[src/rtl/translayer_param.sv]
// Main FIFO feeding N_DEST egress FIFOs, with the destination taken from the data MSBs. Latency is one cycle
// from push to destination at best. A blocked head stalls the whole main FIFO, and pushes into a full main FIFO are dropped.
module translayer_param #(
    parameter int DATA_W     = 6,
    parameter int N_DEST     = 4,
    parameter int MAIN_DEPTH = 8,
    parameter int DEST_DEPTH = 4,
    localparam int SEL_W     = $clog2(N_DEST),
    localparam int CWM       = $clog2(MAIN_DEPTH + 1),
    localparam int CWD       = $clog2(DEST_DEPTH + 1),
    localparam int AWM       = $clog2(MAIN_DEPTH),
    localparam int AWD       = $clog2(DEST_DEPTH)
) (
    input  logic                       clk,
    input  logic                       reset,
    input  logic                       init,
    input  logic [2*CWM-1:0]           UMF,
    input  logic [2*CWD-1:0]           UD,
    input  logic [DATA_W-1:0]          data_in,
    input  logic                       push_main,
    input  logic [N_DEST-1:0]          pop_d,
    output logic [N_DEST*DATA_W-1:0]   data_out,
    output logic [N_DEST-1:0]          empty_d,
    output logic [N_DEST-1:0]          afull_d,
    output logic [N_DEST-1:0]          aempty_d,
    output logic                       afull_main,
    output logic                       aempty_main,
    output logic                       error_out,
    output logic                       active_out,
    output logic                       idle_out
);

    typedef enum logic [2:0] {ST_RESET, ST_INIT, ST_IDLE, ST_ACTIVE, ST_ERROR} state_t;
    state_t state, state_nxt;

    logic [CWM-1:0]    umf_lo, umf_hi;
    logic [CWD-1:0]    ud_lo, ud_hi;

    logic [DATA_W-1:0] main_mem [MAIN_DEPTH];
    logic [AWM-1:0]    main_wp, main_rp;
    logic [CWM-1:0]    main_cnt, main_cnt_nxt;
    logic              main_full, main_wr, route_mv;
    logic [DATA_W-1:0] head;
    logic [SEL_W-1:0]  head_sel;

    logic [DATA_W-1:0] dest_mem [N_DEST][DEST_DEPTH];
    logic [AWD-1:0]    dest_wp [N_DEST];
    logic [AWD-1:0]    dest_rp [N_DEST];
    logic [CWD-1:0]    dest_cnt [N_DEST];
    logic [CWD-1:0]    dest_cnt_nxt [N_DEST];
    logic [DATA_W-1:0] dout_r [N_DEST];
    logic [N_DEST-1:0] dest_full, dest_wr, dest_rd;

    logic run, push_err, pop_err, any_nxt;

    // Traffic is only honoured once initialisation is done; ERROR keeps moving data.
    assign run         = (state == ST_IDLE) || (state == ST_ACTIVE) || (state == ST_ERROR);
    assign head        = main_mem[main_rp];
    assign head_sel    = head[DATA_W-1 -: SEL_W];
    assign main_full   = (main_cnt == CWM'(MAIN_DEPTH));
    assign afull_main  = (main_cnt >= umf_hi);
    assign aempty_main = (main_cnt <= umf_lo);

    always_comb begin
        for (int k = 0; k < N_DEST; k++) begin
            empty_d[k]   = (dest_cnt[k] == '0);
            dest_full[k] = (dest_cnt[k] == CWD'(DEST_DEPTH));
            afull_d[k]   = (dest_cnt[k] >= ud_hi);
            aempty_d[k]  = (dest_cnt[k] <= ud_lo);
        end
    end

    // A full main FIFO still accepts a push when its head leaves in the same cycle.
    assign route_mv     = run && (main_cnt != '0) && !afull_d[head_sel] && !dest_full[head_sel];
    assign main_wr      = run && push_main && (!main_full || route_mv);
    assign push_err     = run && push_main && main_full && !route_mv;
    assign pop_err      = run && |(pop_d & empty_d);
    assign main_cnt_nxt = main_cnt + CWM'(main_wr) - CWM'(route_mv);

    always_comb begin
        any_nxt = (main_cnt_nxt != '0);
        for (int k = 0; k < N_DEST; k++) begin
            dest_wr[k]      = route_mv && (head_sel == SEL_W'(k));
            dest_rd[k]      = run && pop_d[k] && !empty_d[k];
            dest_cnt_nxt[k] = dest_cnt[k] + CWD'(dest_wr[k]) - CWD'(dest_rd[k]);
            if (dest_cnt_nxt[k] != '0) any_nxt = 1'b1;
        end
    end

    always_comb begin
        state_nxt = state;
        case (state)
            ST_RESET:  state_nxt = ST_INIT;
            ST_INIT:   if (!init) state_nxt = ST_IDLE;
            ST_IDLE, ST_ACTIVE: begin
                if (init)                     state_nxt = ST_INIT;
                else if (push_err || pop_err) state_nxt = ST_ERROR;
                else if (any_nxt)             state_nxt = ST_ACTIVE;
                else                          state_nxt = ST_IDLE;
            end
            ST_ERROR:  if (init) state_nxt = ST_INIT;
            default:   state_nxt = ST_RESET;
        endcase
    end

    always_ff @(posedge clk or negedge reset) begin
        if (!reset) state <= ST_RESET;
        else        state <= state_nxt;
    end

    assign active_out = (state == ST_ACTIVE);
    assign idle_out   = (state == ST_IDLE);
    assign error_out  = (state == ST_ERROR);

    always_ff @(posedge clk or negedge reset) begin
        if (!reset) begin
            umf_lo <= '0;
            umf_hi <= '0;
            ud_lo  <= '0;
            ud_hi  <= '0;
        end else if (state == ST_INIT) begin
            umf_lo <= UMF[CWM-1:0];
            umf_hi <= UMF[2*CWM-1:CWM];
            ud_lo  <= UD[CWD-1:0];
            ud_hi  <= UD[2*CWD-1:CWD];
        end
    end

    // Storage arrays carry no reset; validity is tracked purely by pointers and counts.
    always_ff @(posedge clk) begin
        if (main_wr) main_mem[main_wp] <= data_in;
        for (int k = 0; k < N_DEST; k++)
            if (dest_wr[k]) dest_mem[k][dest_wp[k]] <= head;
    end

    always_ff @(posedge clk or negedge reset) begin
        if (!reset) begin
            main_wp  <= '0;
            main_rp  <= '0;
            main_cnt <= '0;
        end else if (!run) begin
            main_wp  <= '0;
            main_rp  <= '0;
            main_cnt <= '0;
        end else begin
            if (main_wr)  main_wp <= main_wp + 1'b1;
            if (route_mv) main_rp <= main_rp + 1'b1;
            main_cnt <= main_cnt_nxt;
        end
    end

    always_ff @(posedge clk or negedge reset) begin
        if (!reset) begin
            for (int k = 0; k < N_DEST; k++) begin
                dest_wp[k]  <= '0;
                dest_rp[k]  <= '0;
                dest_cnt[k] <= '0;
                dout_r[k]   <= '0;
            end
        end else if (!run) begin
            for (int k = 0; k < N_DEST; k++) begin
                dest_wp[k]  <= '0;
                dest_rp[k]  <= '0;
                dest_cnt[k] <= '0;
                dout_r[k]   <= '0;
            end
        end else begin
            for (int k = 0; k < N_DEST; k++) begin
                if (dest_wr[k]) dest_wp[k] <= dest_wp[k] + 1'b1;
                if (dest_rd[k]) begin
                    dest_rp[k] <= dest_rp[k] + 1'b1;
                    dout_r[k]  <= dest_mem[k][dest_rp[k]];
                end
                dest_cnt[k] <= dest_cnt_nxt[k];
            end
        end
    end

    always_comb begin
        data_out = '0;
        for (int k = 0; k < N_DEST; k++)
            data_out[k*DATA_W +: DATA_W] = dout_r[k];
    end

endmodule

[config.mk]
export PLATFORM = asap7
export DESIGN_NAME = translayer_param
export DESIGN_NICKNAME = d
export VERILOG_FILES = /design/src/rtl/translayer_param.sv
export SDC_FILE = /design/constraint.sdc
export NUM_CORES = 1
export LEC_CHECK = 0
export ABC_AREA = 1
export CORE_UTILIZATION = 57
export CORNER = TC
export CTS_CLUSTER_DIAMETER = 15
export DETAILED_ROUTE_END_ITERATION = 12
export DONT_BUFFER_PORTS = 1
export PLACE_DENSITY = 0.75
export RECOVER_POWER = 100
export SLEW_MARGIN = 20
export SYNTH_ARGS = -nofsm -noshare
export SYNTH_HDL_FRONTEND = slang
export SYNTH_SLANG_ARGS = --single-unit
[constraint.sdc]
# times in ps, capacitances in fF
create_clock -name clk -period 1510 [get_ports clk]
set_input_delay 302 -clock clk [delete_from_list [all_inputs] [get_ports clk]]
set_output_delay 302 -clock clk [all_outputs]
set_load 1 [all_outputs]
[asap7_excerpts/config.mk]
# Some lines of asap7/config.mk
# A value set with ?= is a default, which the design's own settings replace.
export DONT_USE_CELLS          = *x1p*_ASAP7* *xp*_ASAP7*
export DONT_USE_CELLS          += SDF* ICG*
export IO_PLACER_H             ?= M4
export IO_PLACER_V             ?= M5
export PLACE_DENSITY ?= 0.60
export MIN_ROUTING_LAYER       ?= M2
export MIN_CLK_ROUTING_LAYER   ?= M4
export MAX_ROUTING_LAYER       ?= M7
[asap7_excerpts/tech.lef]
# Some lines of asap7/lef/asap7_tech_1x_201209.lef
LAYER M1
  TYPE ROUTING ;
  DIRECTION VERTICAL ;
  PITCH 0.036 ;
  WIDTH 0.018 ;
END M1
LAYER M2
  TYPE ROUTING ;
  DIRECTION HORIZONTAL ;
  WIDTH 0.018 ;
  PITCH 0.045 0.036 ;
END M2
LAYER M3
  TYPE ROUTING ;
  DIRECTION VERTICAL ;
  PITCH 0.036 ;
  WIDTH 0.018 ;
END M3
LAYER M4
  TYPE ROUTING ;
  DIRECTION HORIZONTAL ;
  PITCH 0.048 ;
  WIDTH 0.024 ;
END M4
LAYER M5
  TYPE ROUTING ;
  DIRECTION VERTICAL ;
  PITCH 0.048 ;
  WIDTH 0.024 ;
END M5
LAYER M6
  TYPE ROUTING ;
  DIRECTION HORIZONTAL ;
  PITCH 0.064 ;
  WIDTH 0.032 ;
END M6
LAYER M7
  TYPE ROUTING ;
  DIRECTION VERTICAL ;
  PITCH 0.064 ;
  WIDTH 0.032 ;
  TYPE ROUTING ;
  DIRECTION VERTICAL ;
END M7
# Some lines of asap7/lef/asap7sc7p5t_28_R_1x_220121a.lef
SITE asap7sc7p5t
  CLASS CORE ;
  SIZE 0.054 BY 0.270 ;
END asap7sc7p5t
[asap7_excerpts/setRC.tcl]
# Some lines of asap7/setRC.tcl
# kohm/um and fF/um, for estimates until the routed wires are extracted.
set_layer_rc -layer M2 -resistance 4.62311E-02 -capacitance 1.84542E-01
set_layer_rc -layer M3 -resistance 3.63251E-02 -capacitance 1.53955E-01
set_layer_rc -layer M4 -resistance 2.03083E-02 -capacitance 1.89434E-01
set_layer_rc -layer M5 -resistance 1.93005E-02 -capacitance 1.71593E-01
set_layer_rc -layer M6 -resistance 1.18619E-02 -capacitance 1.76146E-01
set_layer_rc -layer M7 -resistance 1.25311E-02 -capacitance 1.47030E-01
set_wire_rc -signal -resistance 3.23151E-02 -capacitance 1.73323E-01
set_wire_rc -clock -resistance 5.13971E-02 -capacitance 1.44549E-01
[asap7_excerpts/cells.lib]
/* Excerpt of the cell library that the flow read, with its values unchanged. It holds, for a
   selection of cell families, the type with the most total area after synthesis (run 1). Some cells
   of the worst setup path after layout (run 1) are included. Delay tables are given for some arcs
   of that path, cut to the rows and columns near its slews and loads. Of an arc's conditions, only
   those that set its delay on the path are kept. The other tables are samples, cut to their first
   index points. Units and nominal conditions, the same in each file, are given once. Other cells,
   attributes and tables are omitted. */
/* asap7/lib/NLDM/asap7sc7p5t_AO_RVT_TT_nldm_211120.lib.gz */
library (asap7sc7p5t_AO_RVT_TT_nldm_211120) {
  delay_model : table_lookup;
  capacitive_load_unit (1,ff);
  leakage_power_unit : "1pW";
  time_unit : "1ps";
  voltage_unit : "1V";
  nom_temperature : 25;
  nom_voltage : 0.7;
  operating_conditions (PVT_0P7V_25C) {
    process : 1;
    temperature : 25;
    voltage : 0.7;
  }
  lu_table_template (delay_template_7x7_x1) {
    variable_1 : input_net_transition;
    variable_2 : total_output_net_capacitance;
  }
  power_lut_template (power_template_7x7_x1) {
    variable_1 : input_transition_time;
    variable_2 : total_output_net_capacitance;
  }
  cell (AO21x1_ASAP7_75t_R) {
    area : 0.08748;
    leakage_power () {
      value : 121.333;
    }
    pin (Y) {
      direction : output;
      function : "(A1 * A2) + (B)";
      internal_power () {
        related_pin : "B";
        when : "(!A1 * !A2)";
        rise_power (power_template_7x7_x1) {
          index_1 ("5, 10");
          index_2 ("0.72, 1.44, 2.88");
          values ( \
            "0.101072, 0.105126, 0.108445", \
            "0.096912, 0.100737, 0.104178" \
          );
        }
      }
    }
    pin (A1) {
      direction : input;
      capacitance : 0.556025;
    }
    pin (A2) {
      direction : input;
      capacitance : 0.57002;
    }
    pin (B) {
      direction : input;
      capacitance : 0.570737;
    }
  }
  cell (AOI21x1_ASAP7_75t_R) {
    area : 0.11664;
    pin (Y) {
      direction : output;
      function : "(!A1 * !B) + (!A2 * !B)";
      timing () {
        related_pin : "B";
        timing_sense : negative_unate;
        timing_type : combinational;
        when : "(A1 * !A2)";
        cell_fall (delay_template_7x7_x1) {
          index_1 ("10, 20, 40");
          index_2 ("0.72, 1.44");
          values ( \
            "8.33107, 10.2108", \
            "10.8268, 13.32", \
            "14.1958, 17.6991" \
          );
        }
      }
    }
    pin (A1) {
      direction : input;
      capacitance : 1.11252;
    }
    pin (A2) {
      direction : input;
      capacitance : 0.963289;
    }
    pin (B) {
      direction : input;
      capacitance : 1.13437;
    }
  }
}
/* asap7/lib/NLDM/asap7sc7p5t_OA_RVT_TT_nldm_211120.lib.gz */
library (asap7sc7p5t_OA_RVT_TT_nldm_211120) {
  lu_table_template (delay_template_7x7_x1) {
    variable_1 : input_net_transition;
    variable_2 : total_output_net_capacitance;
  }
  cell (OAI21x1_ASAP7_75t_R) {
    area : 0.11664;
    pin (Y) {
      direction : output;
      function : "(!A1 * !A2) + (!B)";
      timing () {
        related_pin : "A2";
        timing_sense : negative_unate;
        timing_type : combinational;
        cell_fall (delay_template_7x7_x1) {
          index_1 ("20, 40");
          index_2 ("0.72, 1.44, 2.88");
          values ( \
            "11.1191, 13.4981, 17.8524", \
            "14.0621, 16.9359, 21.9755" \
          );
        }
      }
    }
    pin (A1) {
      direction : input;
      capacitance : 1.1124;
    }
    pin (A2) {
      direction : input;
      capacitance : 0.952497;
    }
    pin (B) {
      direction : input;
      capacitance : 1.25069;
    }
  }
}
/* asap7/lib/NLDM/asap7sc7p5t_SEQ_RVT_TT_nldm_220123.lib */
library (asap7sc7p5t_SEQ_RVT_TT_nldm_220123) {
  lu_table_template (delay_template_7x7) {
    variable_1 : input_net_transition;
    variable_2 : total_output_net_capacitance;
  }
  power_lut_template (passive_power_template_7x1) {
    variable_1 : input_transition_time;
  }
  cell (DFFASRHQNx1_ASAP7_75t_R) {
    area : 0.37908;
    pin (QN) {
      direction : output;
      function : "IQN";
      timing () {
        related_pin : "CLK";
        timing_sense : non_unate;
        timing_type : rising_edge;
        cell_fall (delay_template_7x7) {
          index_1 ("5, 10, 20, 40");
          index_2 ("11.52, 23.04");
          values ( \
            "102.26, 141.037", \
            "103.994, 142.767", \
            "107.359, 146.133", \
            "113.046, 151.79" \
          );
        }
      }
    }
    pin (CLK) {
      direction : input;
      capacitance : 0.462899;
    }
    pin (D) {
      direction : input;
      capacitance : 0.561679;
    }
    pin (RESETN) {
      direction : input;
      capacitance : 0.73979;
    }
    pin (SETN) {
      direction : input;
      capacitance : 1.07945;
    }
    ff (IQN,IQNN) {
      clear : "!SETN";
      clocked_on : "CLK";
      next_state : "!D";
      preset : "!RESETN";
    }
  }
  cell (DFFHQNx1_ASAP7_75t_R) {
    area : 0.2916;
    leakage_power () {
      value : 229.737;
    }
    pin (QN) {
      direction : output;
      function : "IQN";
    }
    pin (CLK) {
      direction : input;
      capacitance : 0.474736;
      internal_power () {
        when : "(!D * !QN)";
        fall_power (passive_power_template_7x1) {
          index_1 ("5, 10, 20");
          values ( \
            "0.573837, 0.570405, 0.564506" \
          );
        }
      }
    }
    pin (D) {
      direction : input;
      capacitance : 0.558822;
    }
    ff (IQN,IQNN) {
      clocked_on : "CLK";
      next_state : "!D";
    }
  }
}
/* asap7/lib/NLDM/asap7sc7p5t_SIMPLE_RVT_TT_nldm_211120.lib.gz */
library (asap7sc7p5t_SIMPLE_RVT_TT_nldm_211120) {
  lu_table_template (delay_template_7x7_x1) {
    variable_1 : input_net_transition;
    variable_2 : total_output_net_capacitance;
  }
  cell (NOR2x1_ASAP7_75t_R) {
    area : 0.08748;
    leakage_power () {
      value : 82.0628;
    }
    pin (Y) {
      direction : output;
      function : "(!A * !B)";
      timing () {
        related_pin : "A";
        timing_sense : negative_unate;
        timing_type : combinational;
        cell_rise (delay_template_7x7_x1) {
          index_1 ("5, 10, 20, 40, 80");
          index_2 ("5.76, 11.52, 23.04");
          values ( \
            "29.2492, 51.6506, 96.4158", \
            "30.8605, 53.2708, 98.0424", \
            "33.688, 56.1423, 100.93", \
            "39.1046, 61.6119, 106.296", \
            "48.3573, 72.3288, 116.989" \
          );
        }
      }
    }
    pin (A) {
      direction : input;
      capacitance : 1.00136;
    }
    pin (B) {
      direction : input;
      capacitance : 1.01718;
    }
  }
}
**After elaboration in Yosys (flattened, before gate mapping)**

Memory sizes are Yosys's and may differ from the RTL's.
Index checks and enable logic that the tools add are counted.

- Memory bits (writable): 144
- Flip-flop bits (word level): 79
- Output and inout port bits: 41
- Memories: 2
- Input bits: 28
- Word-level logic and storage cells: 230

Memories:

| name | words | width | read ports | clocked after memory_dff | write ports | RTL line | source |
|---|---|---|---|---|---|---|---|
| dest_mem | 4 | 24 | 4 | 0 | 1 | 46 | `logic [DATA_W-1:0] dest_mem [N_DEST][DEST_DEPTH];` |
| main_mem | 8 | 6 | 1 | 0 | 1 | 39 | `logic [DATA_W-1:0] main_mem [MAIN_DEPTH];` |

- Bitwise operators: 9
- Eq/ne operators: 24
- Add/sub/neg operators: 20
- Reduce and logical (&&, ||, !) cells: 54
- $lt $le $gt $ge: 23
- Mux-type cells: 74

Operators by type and width:

| cell | number |
|---|---|
| 24-bit 2-to-1 mux | 11 |
| 6-bit 2-to-1 mux | 16 |
| 24-bit OR reduction | 3 |
| 6-bit binary-select mux with 2-bit select | 4 |
| 6-bit demux with 2-bit select | 4 |
| 3-bit greater-or-equal comparator, second input constant | 8 |
| 1-bit logical AND | 24 |
| 3-bit 2-to-1 mux | 8 |
| 2-bit != test, second input constant | 12 |
| 2-bit NOT with 3-bit output | 8 |
| 2-bit 2-to-1 mux | 11 |
| 2-bit by 1-bit adder with 2-bit output, second input constant | 8 |
| 8-bit 2-to-1 mux | 2 |
| 3-bit equality test, second input constant | 5 |
| 3-bit zero test | 5 |
| 1-bit 2-to-1 mux | 13 |
| 3-bit by 1-bit adder with 3-bit output | 4 |
| 3-bit greater-or-equal comparator | 4 |
| 3-bit <= comparator | 4 |
| 3-bit by 1-bit < comparator with 1-bit output, second input constant | 4 |
| 12-bit 2-to-1 mux | 1 |
| 3-bit one-hot mux with 4 select lines | 1 |
| 3-bit nonzero test | 4 |
| 3-bit by 1-bit subtractor with 3-bit output | 4 |
| 21 further kinds | 36 |

**Depth between registers and ports, before layout**

Gate-level depths: netlist (run 1).

- Depth after elaboration: 19
- Mapped depth: 25

**Least setup slack after synthesis (run 1)**

Ideal clock, no wire load.

- Kind: input to register
- Start: in pop_d[0]
- End: reg state[0]
- Buffers on the path: 0
- Cell stages on the path: 17
- Slack: 836.6 ps
- Library setup time: 22.6 ps
- Arrival: 650.7 ps
- Cell sequence: OA21x2 AND2x2 INVx1 NAND3x1 INVx1 OAI21x1 INVx1 FAx1 AND3x1 AND5x1 NAND2x1 AOI21x1 NAND3x1 NOR2x1 AOI21x1 OAI21x1 AOI21x1

- Cells in the longest elaborated chain, start to end: 12

Ends and longest elaborated chain:

| element | RTL line | source |
|---|---|---|
| start, declared | 21 | `input logic [N_DEST-1:0] pop_d,` |
| 1-bit logical AND (2 in series) | 84 | `dest_rd[k] = run && pop_d[k] && !empty_d[k];` |
| 3-bit by 1-bit subtractor with 3-bit output | 85 | `dest_cnt_nxt[k] = dest_cnt[k] + CWD'(dest_wr[k]) - CWD'(dest_rd[k]);` |
| 3-bit nonzero test | 86 | `if (dest_cnt_nxt[k] != '0) any_nxt = 1'b1;` |
| 1-bit 2-to-1 mux (4 in series) | 86 |  |
| 1-bit 2-to-1 mux | 98 | `else if (any_nxt) state_nxt = ST_ACTIVE;` |
| 3-bit 2-to-1 mux (*) | 97 | `else if (push_err \|\| pop_err) state_nxt = ST_ERROR;` |
| 3-bit 2-to-1 mux (*) | 96 | `if (init) state_nxt = ST_INIT;` |
| 3-bit one-hot mux with 4 select lines (*) | 92 | `case (state)` |
| end signal, assigned | 108 | `else state <= state_nxt;` |
| end, declared | 34 | `state_t state, state_nxt;` |

Mark *: on every way between the ends. The rest lies on a longest branch, timed or not.
A chain may end at the register's enable or synchronous reset.

**Worst setup path in the final report (run 1)**

- Start: reg main_rp[0]
- End: reg state[0]

- Cells in the longest elaborated chain, start to end: 19

Ends and longest elaborated chain:

| element | RTL line | source |
|---|---|---|
| start, declared | 40 | `logic [AWM-1:0] main_wp, main_rp;` |
| start signal, assigned | 147 | `if (route_mv) main_rp <= main_rp + 1'b1;` |
| memory 8 x 6 bit (*) | n/a |  |
| 1-bit binary-select mux with 2-bit select | 74 | `assign route_mv = run && (main_cnt != '0) && !afull_d[head_sel] && !dest_full[head_sel];` |
| 1-bit 2-to-1 mux (implied by the code) | 74 |  |
| 1-bit zero test | 74 |  |
| 1-bit logical AND (2 in series) | 74 |  |
| 1-bit logical OR | 75 | `assign main_wr = run && push_main && (!main_full \|\| route_mv);` |
| 1-bit logical AND | 75 |  |
| 4-bit by 1-bit adder with 4-bit output | 78 | `assign main_cnt_nxt = main_cnt + CWM'(main_wr) - CWM'(route_mv);` |
| 4-bit by 1-bit subtractor with 4-bit output | 78 |  |
| 4-bit nonzero test | 81 | `any_nxt = (main_cnt_nxt != '0);` |
| 1-bit 2-to-1 mux (4 in series) | 86 |  |
| 1-bit 2-to-1 mux | 98 |  |
| 3-bit 2-to-1 mux (*) | 97 |  |
| 3-bit 2-to-1 mux (*) | 96 |  |
| 3-bit one-hot mux with 4 select lines (*) | 92 |  |

Mark *: on every way between the ends. The rest lies on a longest branch, timed or not. The select of a mux whose other input is x is not followed.

**Use of the excerpt's cells after synthesis (run 1)**

Cells by type:

| cell type | number | area (um^2) |
|---|---|---|
| DFFHQNx1 | 144 | 41.990 |
| DFFASRHQNx1 | 79 | 29.947 |
| AO21x1 | 238 | 20.820 |
| NOR2x1 | 149 | 13.035 |
| OAI21x1 | 49 | 5.715 |
| AOI21x1 | 39 | 4.549 |
| other types (35) | 508 | 45.023 |
| total | 1206 | 161.080 |

**Cell delays on the worst setup path of the routed design (run 1)**

Loads are pin plus wire capacitance. Wire resistance can move a delay away from a plain table lookup.

- Kind: register to register
- Launch clock arrival: 96.9 ps

Arcs:

| cell type | arc | transitions | input wire delay (ps) | input transition (ps) | load capacitance (fF) | arc delay (ps) | output arrival (ps) |
|---|---|---|---|---|---|---|---|
| DFFASRHQNx1 | CLK -> QN | rise -> fall | 0.0 | 16.0 | 22.01 | 139.1 | 236.0 |
| INVx1 | A -> Y | fall -> rise | 4.9 | 172.3 | 19.25 | 140.9 | 381.8 |
| NOR2x1 | B -> Y | rise -> fall | 1.2 | 202.8 | 5.91 | 72.9 | 455.9 |
| AOI22x1 | A1 -> Y | fall -> rise | 0.4 | 84.2 | 1.29 | 33.2 | 489.5 |
| AOI21x1 | A2 -> Y | rise -> fall | 0.2 | 37.1 | 1.17 | 15.2 | 504.9 |
| NOR2x1 | A -> Y | fall -> rise | 0.1 | 28.7 | 6.84 | 39.2 | 544.2 |
| OAI21x1 | B -> Y | rise -> fall | 2.0 | 68.1 | 1.06 | 21.3 | 567.5 |
| NAND2x1 | B -> Y | fall -> rise | 0.1 | 23.3 | 3.20 | 25.1 | 592.6 |
| INVx3 | A -> Y | rise -> fall | 0.2 | 35.9 | 1.19 | 9.8 | 602.5 |
| NOR2x1 | A -> Y | fall -> rise | 0.1 | 10.4 | 18.67 | 79.7 | 682.4 |
| NAND3x1 | A -> Y | rise -> fall | 3.2 | 172.9 | 2.10 | 30.4 | 716.0 |
| INVx1 | A -> Y | fall -> rise | 0.2 | 45.4 | 1.14 | 19.4 | 735.6 |
| OAI21x1 | A2 -> Y | rise -> fall | 0.1 | 21.9 | 2.57 | 17.2 | 752.9 |
| INVx1 | A -> Y | fall -> rise | 0.3 | 31.1 | 1.67 | 19.3 | 772.6 |
| FAx1 | CI -> SN | rise -> fall | 0.1 | 22.8 | 2.09 | 67.7 | 840.4 |
| AND3x1 | B -> Y | fall -> fall | 0.1 | 66.7 | 0.73 | 29.5 | 870.0 |
| AND5x1 | E -> Y | fall -> fall | 0.1 | 9.9 | 1.23 | 26.4 | 896.5 |
| NAND2x1 | B -> Y | fall -> rise | 0.2 | 12.7 | 1.20 | 13.1 | 909.7 |
| AOI21x1 | B -> Y | rise -> fall | 0.1 | 18.2 | 1.35 | 12.4 | 922.2 |
| NAND3x1 | C -> Y | fall -> rise | 0.1 | 19.8 | 1.02 | 20.8 | 943.2 |
| NOR2x1 | A -> Y | rise -> fall | 0.1 | 22.7 | 1.11 | 15.8 | 959.1 |
| AOI21x1 | A2 -> Y | fall -> rise | 0.1 | 15.6 | 1.08 | 14.5 | 973.7 |
| OAI21x1 | A2 -> Y | rise -> fall | 0.1 | 26.0 | 1.00 | 13.0 | 986.8 |
| AOI21x1 | A2 -> Y | fall -> rise | 0.0 | 17.3 | 0.59 | 12.9 | 999.7 |

- Arrival: 999.8 ps
- Data required time: 1585.6 ps
- Slack: 585.8 ps

==> impl_summary.txt, run 1 <==
----------------------------------------------------
[Outcome]
  Outcome ... completed

[Layout]
  Nets@finish ... 1,290
  Antenna cells ... 0
  Final core utilization ... 61.7%
  Most used cells in the layout excluding fill and tap cells ... AO21x1_ASAP7_75t_R (238), NOR2x1_ASAP7_75t_R (153), DFFHQNx1_ASAP7_75t_R (144)
  Final instance area ... 170 sq um
  Most common library cell in the layout ignoring fill and taps ... AO21x1_ASAP7_75t_R
  Layout cell share with drive strength beyond 1 ... 12.4%
  Post-synthesis to final-layout area growth ... 5.65%

[Die]
  Area of the die ... 354 sq um
  Placeable core region ... ~280 sq um
  Floorplan die height ... around 19 microns
  Core Rows ... 61
  Number of primary I/O pins ... 69
  Die span in x ... 18.8 microns
  Starting density of the core ... 58.4%

[CTS]
  Post-CTS sizing ... 0
  Clock transition at the registers of the reported paths ... 16 ps
  Number of buffers between clock root and the deepest sink ... 3
  Quantity of hold-fixing buffers added after cts ... 0
  Number of setup buffers added after CTS ... 0
  Root Driver ... BUFx4_ASAP7_75t_R
  Clock tree from TritonCTS ... done
  Clock latency reported for the late side of the worst-skew pair ... 97 ps
  Sinks on the clock net ... between 200 and 250
  Depth of the CTS H-tree ... 1
  Number of buffers inserted during clock tree synthesis ... 27

[Drt]
  Vias post-DR ... 10,200
  1st-pass router iterations ... 4
  Number of vias per cell after detailed routing ... approximately 7.3
  Remaining design rule violation count ... 0
  DRC marker count from the first detailed-route iteration ... ~180
  Mean routed wirelength per cell ... 2.03 microns
  Routed Antenna Nets ... 0
  Drt total wl ... about 2800 microns

[Power and ir drop]
  PD cells ... 3200 mW/mm^2
  Leakage Power ... 0.143 uW
  Overall power ... between 500 and 600 uW
  Maximum vdd drop ... 1080 uV

[Critical path]
  Critical path's top delay family ... simple AND/OR/NAND/NOR gates
  Crit path buf inv count ... 4
  Critical path class ... flip-flop to flip-flop
  CP max FO ... 22
  Worst EP required ... 1586 ps
  Kind of capture point of the worst setup path ... flip-flop
  CP Data Arrival Time ... 1000 ps
  Critical Path Start Type ... flip-flop
  Cell-by-cell listing of the critical path ... INVx1 -> NOR2x1 -> AOI22x1 -> AOI21x1 -> NOR2x1 -> OAI21x1 -> NAND2x1 -> INVx3 -> NOR2x1 -> NAND3x1 -> INVx1 -> OAI21x1 -> INVx1 -> FAx1 -> AND3x1 -> AND5x1 -> NAND2x1 -> AOI21x1 -> NAND3x1 -> NOR2x1 -> AOI21x1 -> OAI21x1 -> AOI21x1
  Slowest-stage cell, CP ... INVx1_ASAP7_75t_R
  Stage delay of the slowest cell on the critical path ... 141 ps

[Synthesis]
  Gate Count Post-Synth ... between 1,000 and 1,500
  Post-synth top area cell ... DFFHQNx1_ASAP7_75t_R
  Yosys reg bits ... approximately 220
  Number of warnings printed during yosys synthesis ... 1
  Synth top area cells ... DFFHQNx1_ASAP7_75t_R (26%), DFFASRHQNx1_ASAP7_75t_R (19%), AO21x1_ASAP7_75t_R (13%)
  Cell area after synthesis ... 161 sq um
  Register area share after synthesis ... 44.7%
  Area share of the leading cell type in the synthesized netlist ... 26.1%
  Average size of a mapped cell ... 0.134 sq um
  Number of distinct library cells after synthesis ... between 40 and 50

[STA]
  Worst hold slack ... 50.4 ps
  Sum Neg Setup Slack ... 0 ps
  Worst slew slack as a fraction of its limit ... between 30% and 40%
  Unrepaired setup endpoints after global routing ... false
  Period utilization ... around 61%
  Total of endpoints with negative setup slack in the final report ... 0
  Final period demand of the worst path ... 924 ps
  Final slew viol count ... 0
  FMAX ... 1080 MHz
  Post-route clock skew ... between 7 and 8 ps
  Tightest Pin Transition ... 214 ps
  Final Hold Vio Count ... 0

[GRT]
  Number of global-route vias before repair ... between 9,000 and 10,000
  Global-route usage over all layers ... roughly a tenth
  Largest net degree at the start of global routing ... 80
  Overflow after GRT ... 0
  First-pass GRT wire length ... 4600 microns

[Placement]
  Area of placed instances ... 163 sq um
  Estimated wirelength of the detail-placed design ... around 2000 microns
  Total of buffers placed on input and output ports ... 0
  Gpl congestion ... approximately 0.54

[Flow run]
  Number of max-cap violations ... 0

[Min path]
  Worst min path class ... flip-flop to flip-flop

----------------------------------------------------
## where the power goes
part	internal (uW)	leakage (uW)	switching, uW	total (uW)
logic	67.0	0.0900	95.1	162
clock network	98.5	0.0108	63.3	162
registers	196	0.0425	24.6	221
## routing by layer
layer / vias up / global-route usage, % / wire [microns]
M5: 0 / 1.73 / 66
M1: 4003 / - / -
M2: 5612 / 24.8 / 1210
M6: 0 / 0 / 0
M3: 520 / 17.9 / 1270
M7: - / 0 / 0
M4: 68 / 2.61 / 285
## state kept, by name, summed over array words and instances (netlist names)
| register | count |
|---|---|
| data_out | 24 |
| dest_cnt | 12 |
| dest_mem | 96 |
| dest_rp | 8 |
| dest_wp | 8 |
| main_cnt | 4 |
| main_mem | 48 |
| main_rp | 3 |
| main_wp | 3 |
| state | 3 |
| ud_hi | 3 |
| ud_lo | 3 |
| umf_hi | 4 |
| umf_lo | 4 |
## Yosys cell counts (all sizes together)
| cell type | number |
|---|---|
| AO22 | 4 |
| NAND3 | 18 |
| XNOR2 | 1 |
| INV | 145 |
| DFFASRHQN | 79 |
| AOI21 | 39 |
| NAND2 | 88 |
| AOI22 | 7 |
| AO32 | 1 |
| OAI21 | 49 |
| DFFHQN | 144 |
| NOR2 | 155 |
| XOR2 | 6 |
| BUF | 58 |
| TIEHI | 1 |
| AND2 | 21 |
| NOR3 | 3 |
| OR3 | 7 |
| FA | 4 |
| OAI22 | 9 |
| AO21 | 238 |
| OA211 | 4 |
| AO221 | 9 |
| OA21 | 59 |
| AND5 | 1 |
| MAJ | 6 |
| OA221 | 1 |
| OA22 | 3 |
| AND3 | 46 |
## kinds of logic (layout without fill, tap and decap cells)
logic type                 count (synthesis)  after routing  synth area share (%)
AOI/OAI and AO/OA                        423            423                  26.4
and+or+nand+nor                          339            339                  19.9
DFF                                      223            223                  44.7
buffers and inverters                    203            196                  7.30
adders and majority gates                 10             10                 0.996
xor gates and xnor gates                   7              7                 0.706
other                                      1             79                0.0272
## metrics by stage
| step | setup slack [ps] | instances |
|---|---|---|
| floorplan | 837 | 1284 |
| global placement | 758 | 1349 |
| detailed placement | 734 | 1349 |
| CTS | 731 | 1397 |
| global route | 554 | 1399 |
| finish | 586 | 1399 |
## layout make-up
| class | count | area, sq um |
|---|---|---|
| fillers | 1453 | 106 |
| multi-input cells | 779 | 76.7 |
| flip-flops and latches | 223 | 71.9 |
| clock buffers | 46 | 7.70 |
| inverters | 145 | 6.42 |
| well taps | 122 | 3.56 |
| tie cells | 79 | 3.46 |
| repair buffers | 3 | 0.219 |
| clock inverters | 2 | 0.175 |
## final timing paths
kind	slack, ps	start	depth (start not counted)	to
hold reg to reg	50	dest_mem[3][16]$_DFFE_PP_	1	dest_mem[3][16]$_DFFE_PP_
setup / recovery	586	main_rp[0]$_DFFE_PN0P_	23	state[0]$_DFFE_PN0P_
hold / removal	50	dest_mem[3][16]$_DFFE_PP_	1	dest_mem[3][16]$_DFFE_PP_
setup reg to reg	586	main_rp[0]$_DFFE_PN0P_	23	state[0]$_DFFE_PN0P_
min in group asynchronous	181	reset	0	data_out[9]$_DFFE_PN0P_
max in group asynchronous	1286	reset	0	umf_lo[3]$_DFFE_PN0P_
(Power assumes the default switching activity.)
==> run 2: changes to the inputs <==
Settings changed: PLACE_DENSITY 0.75 to 0.78.
Clock period 1510 ps to 760 ps, I/O delays scaled along.
==> impl_summary.txt, run 2 (same netlist as run 1, synthesis figures left out) <==
----------------------------------------------------
[Layout]
  Final core utilization ... 61.5% (was 61.7%)
  Final instance area ... 169 sq um (was 170 sq um)
  Area used by multi-input combinational logic ... 76.9 sq um (was 76.7 sq um)
  Post-synthesis to final-layout area growth ... 5.22% (was 5.65%)
  Most common library cell in the layout ignoring fill and taps ... AO21x1_ASAP7_75t_R (unchanged)
  Flip-flop count of the largest register, all copies and words added ... 96 (unchanged)
  Fill cell total of the finished layout ... 1,461 (was 1,453)
  Count of non-filler cells in the finished layout ... 1,403 (was 1,399)
  FF/Latch Area ... 71.9 sq um (unchanged)
  Layout cell share with drive strength beyond 1 ... 12.9% (was 12.4%)
  Nets@finish ... 1,294 (was 1,290)
  Most used cells in the layout excluding fill and tap cells ... AO21x1_ASAP7_75t_R (238), NOR2x1_ASAP7_75t_R (150), DFFHQNx1_ASAP7_75t_R (144) (was AO21x1_ASAP7_75t_R (238), NOR2x1_ASAP7_75t_R (153), DFFHQNx1_ASAP7_75t_R (144))
  Antenna cells ... 0 (unchanged)

[Drt]
  Drt total wl ... 2830 microns (was 2840 microns)
  Mean routed wirelength per cell ... 2.01 microns (was 2.03 microns)
  DRC marker count from the first detailed-route iteration ... 219 (was 183)
  Vias post-DR ... 10,100 (was 10,200)
  Number of vias per cell after detailed routing ... 7.20 (was 7.29)
  Remaining design rule violation count ... 0 (unchanged)
  Routed Antenna Nets ... 0 (unchanged)
  Total routed wire length on the M2 layer ... 1170 microns (was 1210 microns)
  1st-pass router iterations ... 4 (unchanged)
  M4 Routed Length ... 320 microns (was 285 microns)
  M3 Wirelength ... 1290 microns (was 1270 microns)

[GRT]
  Global-route usage over all layers ... 9.52% (was 9.56%)
  Largest net degree at the start of global routing ... 80 (unchanged)
  First-pass GRT wire length ... 4570 microns (was 4600 microns)
  Number of global-route vias before repair ... 9,170 (was 9,137)
  Overflow after GRT ... 0 (unchanged)

[STA]
  Post-route clock skew ... 7.52 ps (was 7.45 ps)
  Worst slew slack as a fraction of its limit ... 51.7% (was 33.1%)
  Period utilization ... 92.1% (was 61.2%)
  Final slew viol count ... 0 (unchanged)
  Final Hold Vio Count ... 0 (unchanged)
  Unrepaired setup endpoints after global routing ... false (unchanged)
  Sum Neg Setup Slack ... 0 ps (unchanged)
  Final period demand of the worst path ... 700 ps (was 924 ps)
  Total of endpoints with negative setup slack in the final report ... 0 (unchanged)
  Worst hold slack ... 31.5 ps (was 50.4 ps)
  Tightest Pin Transition ... 155 ps (was 214 ps)
  FMAX ... 1430 MHz (was 1080 MHz)

[Power and ir drop]
  Leakage Power ... 0.142 uW (was 0.143 uW)
  Maximum vdd drop ... 1860 uV (was 1080 uV)
  PD cells ... 6140 mW/mm^2 (was 3200 mW/mm^2)

[CTS]
  Number of buffers inserted during clock tree synthesis ... 26 (was 27)
  Number of setup buffers added after CTS ... 0 (unchanged)
  Number of buffers between clock root and the deepest sink ... 3 (unchanged)
  Quantity of hold-fixing buffers added after cts ... 0 (unchanged)
  Clock tree from TritonCTS ... done (unchanged)
  Post-CTS sizing ... 0 (unchanged)
  Root Driver ... BUFx4_ASAP7_75t_R (unchanged)
  Depth of the CTS H-tree ... 1 (unchanged)
  Sinks on the clock net ... 223 (unchanged)
  Clock latency reported for the late side of the worst-skew pair ... 97 ps (about the same)
  Clock transition at the registers of the reported paths ... 15 ps (was 16 ps)

[Placement]
  Estimated wirelength of the detail-placed design ... 2030 microns (was 2020 microns)
  Total instance count after detailed placement ... 1,354 (was 1,349)
  Total of buffers placed on input and output ports ... 0 (unchanged)
  Gpl congestion ... 0.577 (was 0.544)
  Area of placed instances ... 163 sq um (about the same)

[Die]
  Floorplan die height ... 18.8 microns (unchanged)
  Area of the die ... 354 sq um (unchanged)
  Placeable core region ... 276 sq um (unchanged)
  Die span in x ... 18.8 microns (unchanged)
  Starting density of the core ... 58.4% (unchanged)
  Number of primary I/O pins ... 69 (unchanged)
  Core Rows ... 61 (unchanged)

[Critical path]
  Worst EP required ... 834 ps (was 1586 ps)
  Critical Path Start Type ... flip-flop (unchanged)
  Critical path class ... flip-flop to flip-flop (unchanged)
  Launching point of the worst reg2reg path ... main_rp[0]$_DFFE_PN0P_ (unchanged)
  Depth of the most critical reg-to-reg path ... 24 (was 23)
  Kind of capture point of the worst setup path ... flip-flop (unchanged)
  Reg-to-reg slack, setup ... 60 ps (was 586 ps)
  CP Data Arrival Time ... 774 ps (was 1000 ps)
  CP max FO ... 17 (was 22)
  Reg2reg end ... state[0]$_DFFE_PN0P_ (unchanged)

[Outcome]
  Outcome ... completed (unchanged)

[Flow run]
  Number of max-cap violations ... 0 (unchanged)

[Min path]
  Worst min path class ... input pin to async pin (was flip-flop to flip-flop)

----------------------------------------------------
==> run 2: worst max path at each step <==
stage	from	endpoint	slack, ps	depth (start not counted)
2_1_floorplan	main_rp[0]$_DFFE_PN0P_	state[0]$_DFFE_PN0P_	183	23
3_3_place_gp	main_rp[0]$_DFFE_PN0P_	state[0]$_DFFE_PN0P_	96	24
3_5_place_dp	main_rp[0]$_DFFE_PN0P_	state[0]$_DFFE_PN0P_	79	24
4_1_cts	main_rp[0]$_DFFE_PN0P_	state[0]$_DFFE_PN0P_	75	24
5_1_grt	main_rp[0]$_DFFE_PN0P_	state[0]$_DFFE_PN0P_	33	24
6_report	main_rp[0]$_DFFE_PN0P_	state[0]$_DFFE_PN0P_	60	24
==> run 2: power breakdown <==
group          total [uW]  switching [uW]  internal [uW]
clock network         276             118            158
logic                 326             191            135
registers             440            49.8            390
total                1040             359            682
==> run 2: per-layer routing <==
metal / vias up / GRT usage (%) / share of wire (%)
M3: 528 / 18.0 / 45
M4: 57 / 3.05 / 11
M5: 0 / 1.43 / 1.7
M7: - / 0 / 0
M2: 5510 / 24.3 / 41
M6: 0 / 0 / 0
M1: 4010 / - / -
==> run 2: final cells by class <==
class | instances | share of cell area, %
Clock buffer | 47 | 3.89
Inverter | 145 | 3.79
Multi-Input combinational cell | 779 | 45.4
Sequential cell | 223 | 42.4
Tap cell | 122 | 2.10
Tie cell | 79 | 2.04
Timing Repair Buffer | 8 | 0.370
==> run 2: critical path, stage by stage (launching register included) <==
cell	delay [ps]
DFFASRHQNx1_ASAP7_75t_R	92
BUFx2_ASAP7_75t_R	63
NOR2x1_ASAP7_75t_R	29
INVx1_ASAP7_75t_R	17
AOI21x1_ASAP7_75t_R	12
OAI21x1_ASAP7_75t_R	41
AOI21x1_ASAP7_75t_R	20
OAI21x1_ASAP7_75t_R	18
NAND2x1_ASAP7_75t_R	19
INVx3_ASAP7_75t_R	12
NOR2x2_ASAP7_75t_R	38
NAND3x1_ASAP7_75t_R	36
INVx1_ASAP7_75t_R	15
OAI21x1_ASAP7_75t_R	20
INVx1_ASAP7_75t_R	17
FAx1_ASAP7_75t_R	63
AND3x1_ASAP7_75t_R	28
AND5x1_ASAP7_75t_R	26
NAND2x1_ASAP7_75t_R	13
AOI21x1_ASAP7_75t_R	12
NAND3x1_ASAP7_75t_R	21
NOR2x1_ASAP7_75t_R	16
AOI21x1_ASAP7_75t_R	15
OAI21x1_ASAP7_75t_R	12
AOI21x1_ASAP7_75t_R	13
==> run 2: per-stage QoR <==
step                total power, uW  setup WS (ps)
floorplan                       750            183
CTS                            1050           74.8
global route                   1080           33.1
global placement                774           96.4
finish                         1040           59.9
detailed placement              779           79.5
==> run 3: changes to the inputs <==
Settings changed: PLACE_DENSITY 0.78 to 0.87.
==> impl_summary.txt, run 3 (same netlist as run 1, synthesis figures left out) <==
----------------------------------------------------
[Outcome]
  Outcome ... completed (unchanged)

[Placement]
  Area of placed instances ... 163 sq um (about the same)
  Estimated wirelength of the detail-placed design ... 2040 microns (was 2030 microns)
  Total instance count after detailed placement ... 1,353 (was 1,354)
  Gpl congestion ... 0.585 (was 0.577)
  Total of buffers placed on input and output ports ... 0 (unchanged)

[GRT]
  Number of global-route vias before repair ... 9,386 (was 9,170)
  Global-route usage over all layers ... 9.54% (was 9.52%)
  Overflow after GRT ... 0 (unchanged)
  Largest net degree at the start of global routing ... 80 (unchanged)
  First-pass GRT wire length ... 4610 microns (was 4570 microns)

[Drt]
  Remaining design rule violation count ... 0 (unchanged)
  Routed Antenna Nets ... 0 (unchanged)
  1st-pass router iterations ... 4 (unchanged)
  Vias post-DR ... 10,300 (was 10,100)
  Drt total wl ... 2820 microns (was 2830 microns)
  Number of vias per cell after detailed routing ... 7.31 (was 7.20)
  DRC marker count from the first detailed-route iteration ... 294 (was 219)
  Mean routed wirelength per cell ... 2.01 microns (about the same)

[Die]
  Core Rows ... 61 (unchanged)
  Placeable core region ... 276 sq um (unchanged)
  Floorplan die height ... 18.8 microns (unchanged)
  Starting density of the core ... 58.4% (unchanged)
  Die span in x ... 18.8 microns (unchanged)
  Area of the die ... 354 sq um (unchanged)
  Number of primary I/O pins ... 69 (unchanged)

[CTS]
  Depth of the CTS H-tree ... 1 (unchanged)
  Number of setup buffers added after CTS ... 0 (unchanged)
  Root Driver ... BUFx4_ASAP7_75t_R (unchanged)
  Clock tree from TritonCTS ... done (unchanged)
  Number of buffers between clock root and the deepest sink ... 3 (unchanged)
  Clock latency reported for the late side of the worst-skew pair ... 98 ps (was 97 ps)
  Post-CTS sizing ... 0 (unchanged)
  Sinks on the clock net ... 223 (unchanged)
  Quantity of hold-fixing buffers added after cts ... 0 (unchanged)
  Number of buffers inserted during clock tree synthesis ... 27 (was 26)
  Clock transition at the registers of the reported paths ... 16 ps (was 15 ps)

[Layout]
  Most used cells in the layout excluding fill and tap cells ... AO21x1_ASAP7_75t_R (238), NOR2x1_ASAP7_75t_R (150), DFFHQNx1_ASAP7_75t_R (144) (unchanged)
  Area used by multi-input combinational logic ... 77.0 sq um (was 76.9 sq um)
  Post-synthesis to final-layout area growth ... 5.33% (was 5.22%)
  Final instance area ... 170 sq um (was 169 sq um)
  Final core utilization ... 61.5% (about the same)
  Most common library cell in the layout ignoring fill and taps ... AO21x1_ASAP7_75t_R (unchanged)
  Layout cell share with drive strength beyond 1 ... 12.9% (about the same)
  Antenna cells ... 0 (unchanged)
  Count of non-filler cells in the finished layout ... 1,404 (was 1,403)
  FF/Latch Area ... 71.9 sq um (unchanged)
  Nets@finish ... 1,294 (unchanged)
  Fill cell total of the finished layout ... 1,338 (was 1,461)
  Flip-flop count of the largest register, all copies and words added ... 96 (unchanged)

[STA]
  Unrepaired setup endpoints after global routing ... false (unchanged)
  Worst hold slack ... 30.3 ps (was 31.5 ps)
  Tightest Pin Transition ... 137 ps (was 155 ps)
  Total of endpoints with negative setup slack in the final report ... 0 (unchanged)
  FMAX ... 1400 MHz (was 1430 MHz)
  Final slew viol count ... 0 (unchanged)
  Post-route clock skew ... 7.79 ps (was 7.52 ps)
  Sum Neg Setup Slack ... 0 ps (unchanged)
  Final Hold Vio Count ... 0 (unchanged)
  Worst slew slack as a fraction of its limit ... 57.2% (was 51.7%)
  Final period demand of the worst path ... 714 ps (was 700 ps)
  Period utilization ... 94.0% (was 92.1%)

[Critical path]
  Depth of the most critical reg-to-reg path ... 24 (unchanged)
  Reg-to-reg slack, setup ... 46 ps (was 60 ps)
  Launching point of the worst reg2reg path ... main_rp[0]$_DFFE_PN0P_ (unchanged)
  Crit path buf inv count ... 5 (unchanged)
  Critical path class ... flip-flop to flip-flop (unchanged)
  Kind of capture point of the worst setup path ... flip-flop (unchanged)
  Worst EP required ... 835 ps (was 834 ps)
  Reg2reg end ... state[0]$_DFFE_PN0P_ (unchanged)
  Critical path's top delay family ... simple AND/OR/NAND/NOR gates (unchanged)
  CP Data Arrival Time ... 789 ps (was 774 ps)
  Cell type with the highest occurrence count on the critical path ... OAI21x1_ASAP7_75t_R (was AOI21x1_ASAP7_75t_R)
  CP max FO ... 17 (unchanged)
  Critical Path Start Type ... flip-flop (unchanged)
  Stage delay of the slowest cell on the critical path ... 93 ps (was 92 ps)
  Slowest-stage cell, CP ... DFFASRHQNx1_ASAP7_75t_R (unchanged)
  Cell-by-cell listing of the critical path ... BUFx2 -> NOR2x1 -> INVx2 -> OAI22x1 -> OAI21x1 -> NAND2x1 -> OAI21x1 -> NAND2x2 -> INVx1 -> NOR2x2 -> NAND3x1 -> INVx1 -> OAI21x1 -> INVx1 -> FAx1 -> AND3x1 -> AND5x1 -> NAND2x1 -> AOI21x1 -> NAND3x1 -> NOR2x1 -> AOI21x1 -> OAI21x1 -> AOI21x1 (was BUFx2 -> NOR2x1 -> INVx1 -> AOI21x1 -> OAI21x1 -> AOI21x1 -> OAI21x1 -> NAND2x1 -> INVx3 -> NOR2x2 -> NAND3x1 -> INVx1 -> OAI21x1 -> INVx1 -> FAx1 -> AND3x1 -> AND5x1 -> NAND2x1 -> AOI21x1 -> NAND3x1 -> NOR2x1 -> AOI21x1 -> OAI21x1 -> AOI21x1)

[Power and ir drop]
  Leakage Power ... 0.142 uW (about the same)
  PD cells ... 6130 mW/mm^2 (was 6140 mW/mm^2)
  Maximum vdd drop ... 2050 uV (was 1860 uV)

[Flow run]
  Number of max-cap violations ... 0 (unchanged)

[Min path]
  Worst min path class ... input pin to async pin (unchanged)

----------------------------------------------------
-- run 3: cell types whose count changed in the layout (fill, tap and decap cells not counted), moves of 2 or more --
cell                delta
INVx1_ASAP7_75t_R      +2
BUFx2_ASAP7_75t_R      -3
BUFx4f_ASAP7_75t_R     +4
BUFx10_ASAP7_75t_R     -2
BUFx4_ASAP7_75t_R      -2
-- run 3: worst max path at each step --
stage,start,endpoint,cells past startpoint
final,main_rp[0]$_DFFE_PN0P_,state[0]$_DFFE_PN0P_,24
after detailed placement,main_rp[0]$_DFFE_PN0P_,state[0]$_DFFE_PN0P_,24
after global routing,main_rp[0]$_DFFE_PN0P_,state[0]$_DFFE_PN0P_,24
after global placement,main_rp[0]$_DFFE_PN0P_,state[0]$_DFFE_PN0P_,24
after CTS,main_rp[0]$_DFFE_PN0P_,state[0]$_DFFE_PN0P_,24
after floorplan,main_rp[0]$_DFFE_PN0P_,state[0]$_DFFE_PN0P_,23
-- run 3: cell type report --
| cell class | count | share of cell area, % |
|---|---|---|
| clock inverters | 4 | 0.301 |
| repair buffers | 7 | 0.327 |
| inverters | 145 | 3.77 |
| clock buffers | 45 | 3.71 |
| tie cells | 79 | 2.04 |
| multi-input cells | 779 | 45.4 |
| well taps | 122 | 2.10 |
| flip-flops and latches | 223 | 42.4 |
-- run 3: per-stage QoR --
step / total power, uW / setup slack (ps)
floorplan: 750 / 183
global placement: 772 / 95.5
detailed placement: 777 / 81.6
CTS: 1050 / 74.1
global route: 1070 / 24.4
finish: 1040 / 46.0
-- run 3: power by group --
group / internal [uW] / total (uW) / switching, uW / leakage (uW)
Combinational: 134 / 328 / 194 / 0.0909
Sequential: 390 / 438 / 48.5 / 0.0425
Clock: 151 / 275 / 123 / 0.00842
Total: 675 / 1040 / 365 / 0.142
-- run 3: worst reg2reg max path: stages, from the launching register on --
cell and delay, ps:
DFFASRHQNx1_ASAP7_75t_R 93, BUFx2_ASAP7_75t_R 45, NOR2x1_ASAP7_75t_R 40, INVx2_ASAP7_75t_R 25
OAI22x1_ASAP7_75t_R 18, OAI21x1_ASAP7_75t_R 14, NAND2x1_ASAP7_75t_R 44, OAI21x1_ASAP7_75t_R 29
NAND2x2_ASAP7_75t_R 20, INVx1_ASAP7_75t_R 15, NOR2x2_ASAP7_75t_R 48, NAND3x1_ASAP7_75t_R 29
INVx1_ASAP7_75t_R 17, OAI21x1_ASAP7_75t_R 17, INVx1_ASAP7_75t_R 19, FAx1_ASAP7_75t_R 61
AND3x1_ASAP7_75t_R 28, AND5x1_ASAP7_75t_R 26, NAND2x1_ASAP7_75t_R 13, AOI21x1_ASAP7_75t_R 12
NAND3x1_ASAP7_75t_R 21, NOR2x1_ASAP7_75t_R 17, AOI21x1_ASAP7_75t_R 15, OAI21x1_ASAP7_75t_R 12
AOI21x1_ASAP7_75t_R 13
-- run 3: routing by layer --
metal | routed length, microns | part of all wire [%] | global-route usage (%) | up-vias
M2 | 1090 | 38 | 23.5 | 5552
M1 | - | - | - | 4011
M5 | 66 | 2.3 | 1.74 | 0
M7 | 0 | 0 | 0 | -
M3 | 1320 | 47 | 18.5 | 616
M4 | 350 | 12 | 3.08 | 83
M6 | 0 | 0 | 0 | 0
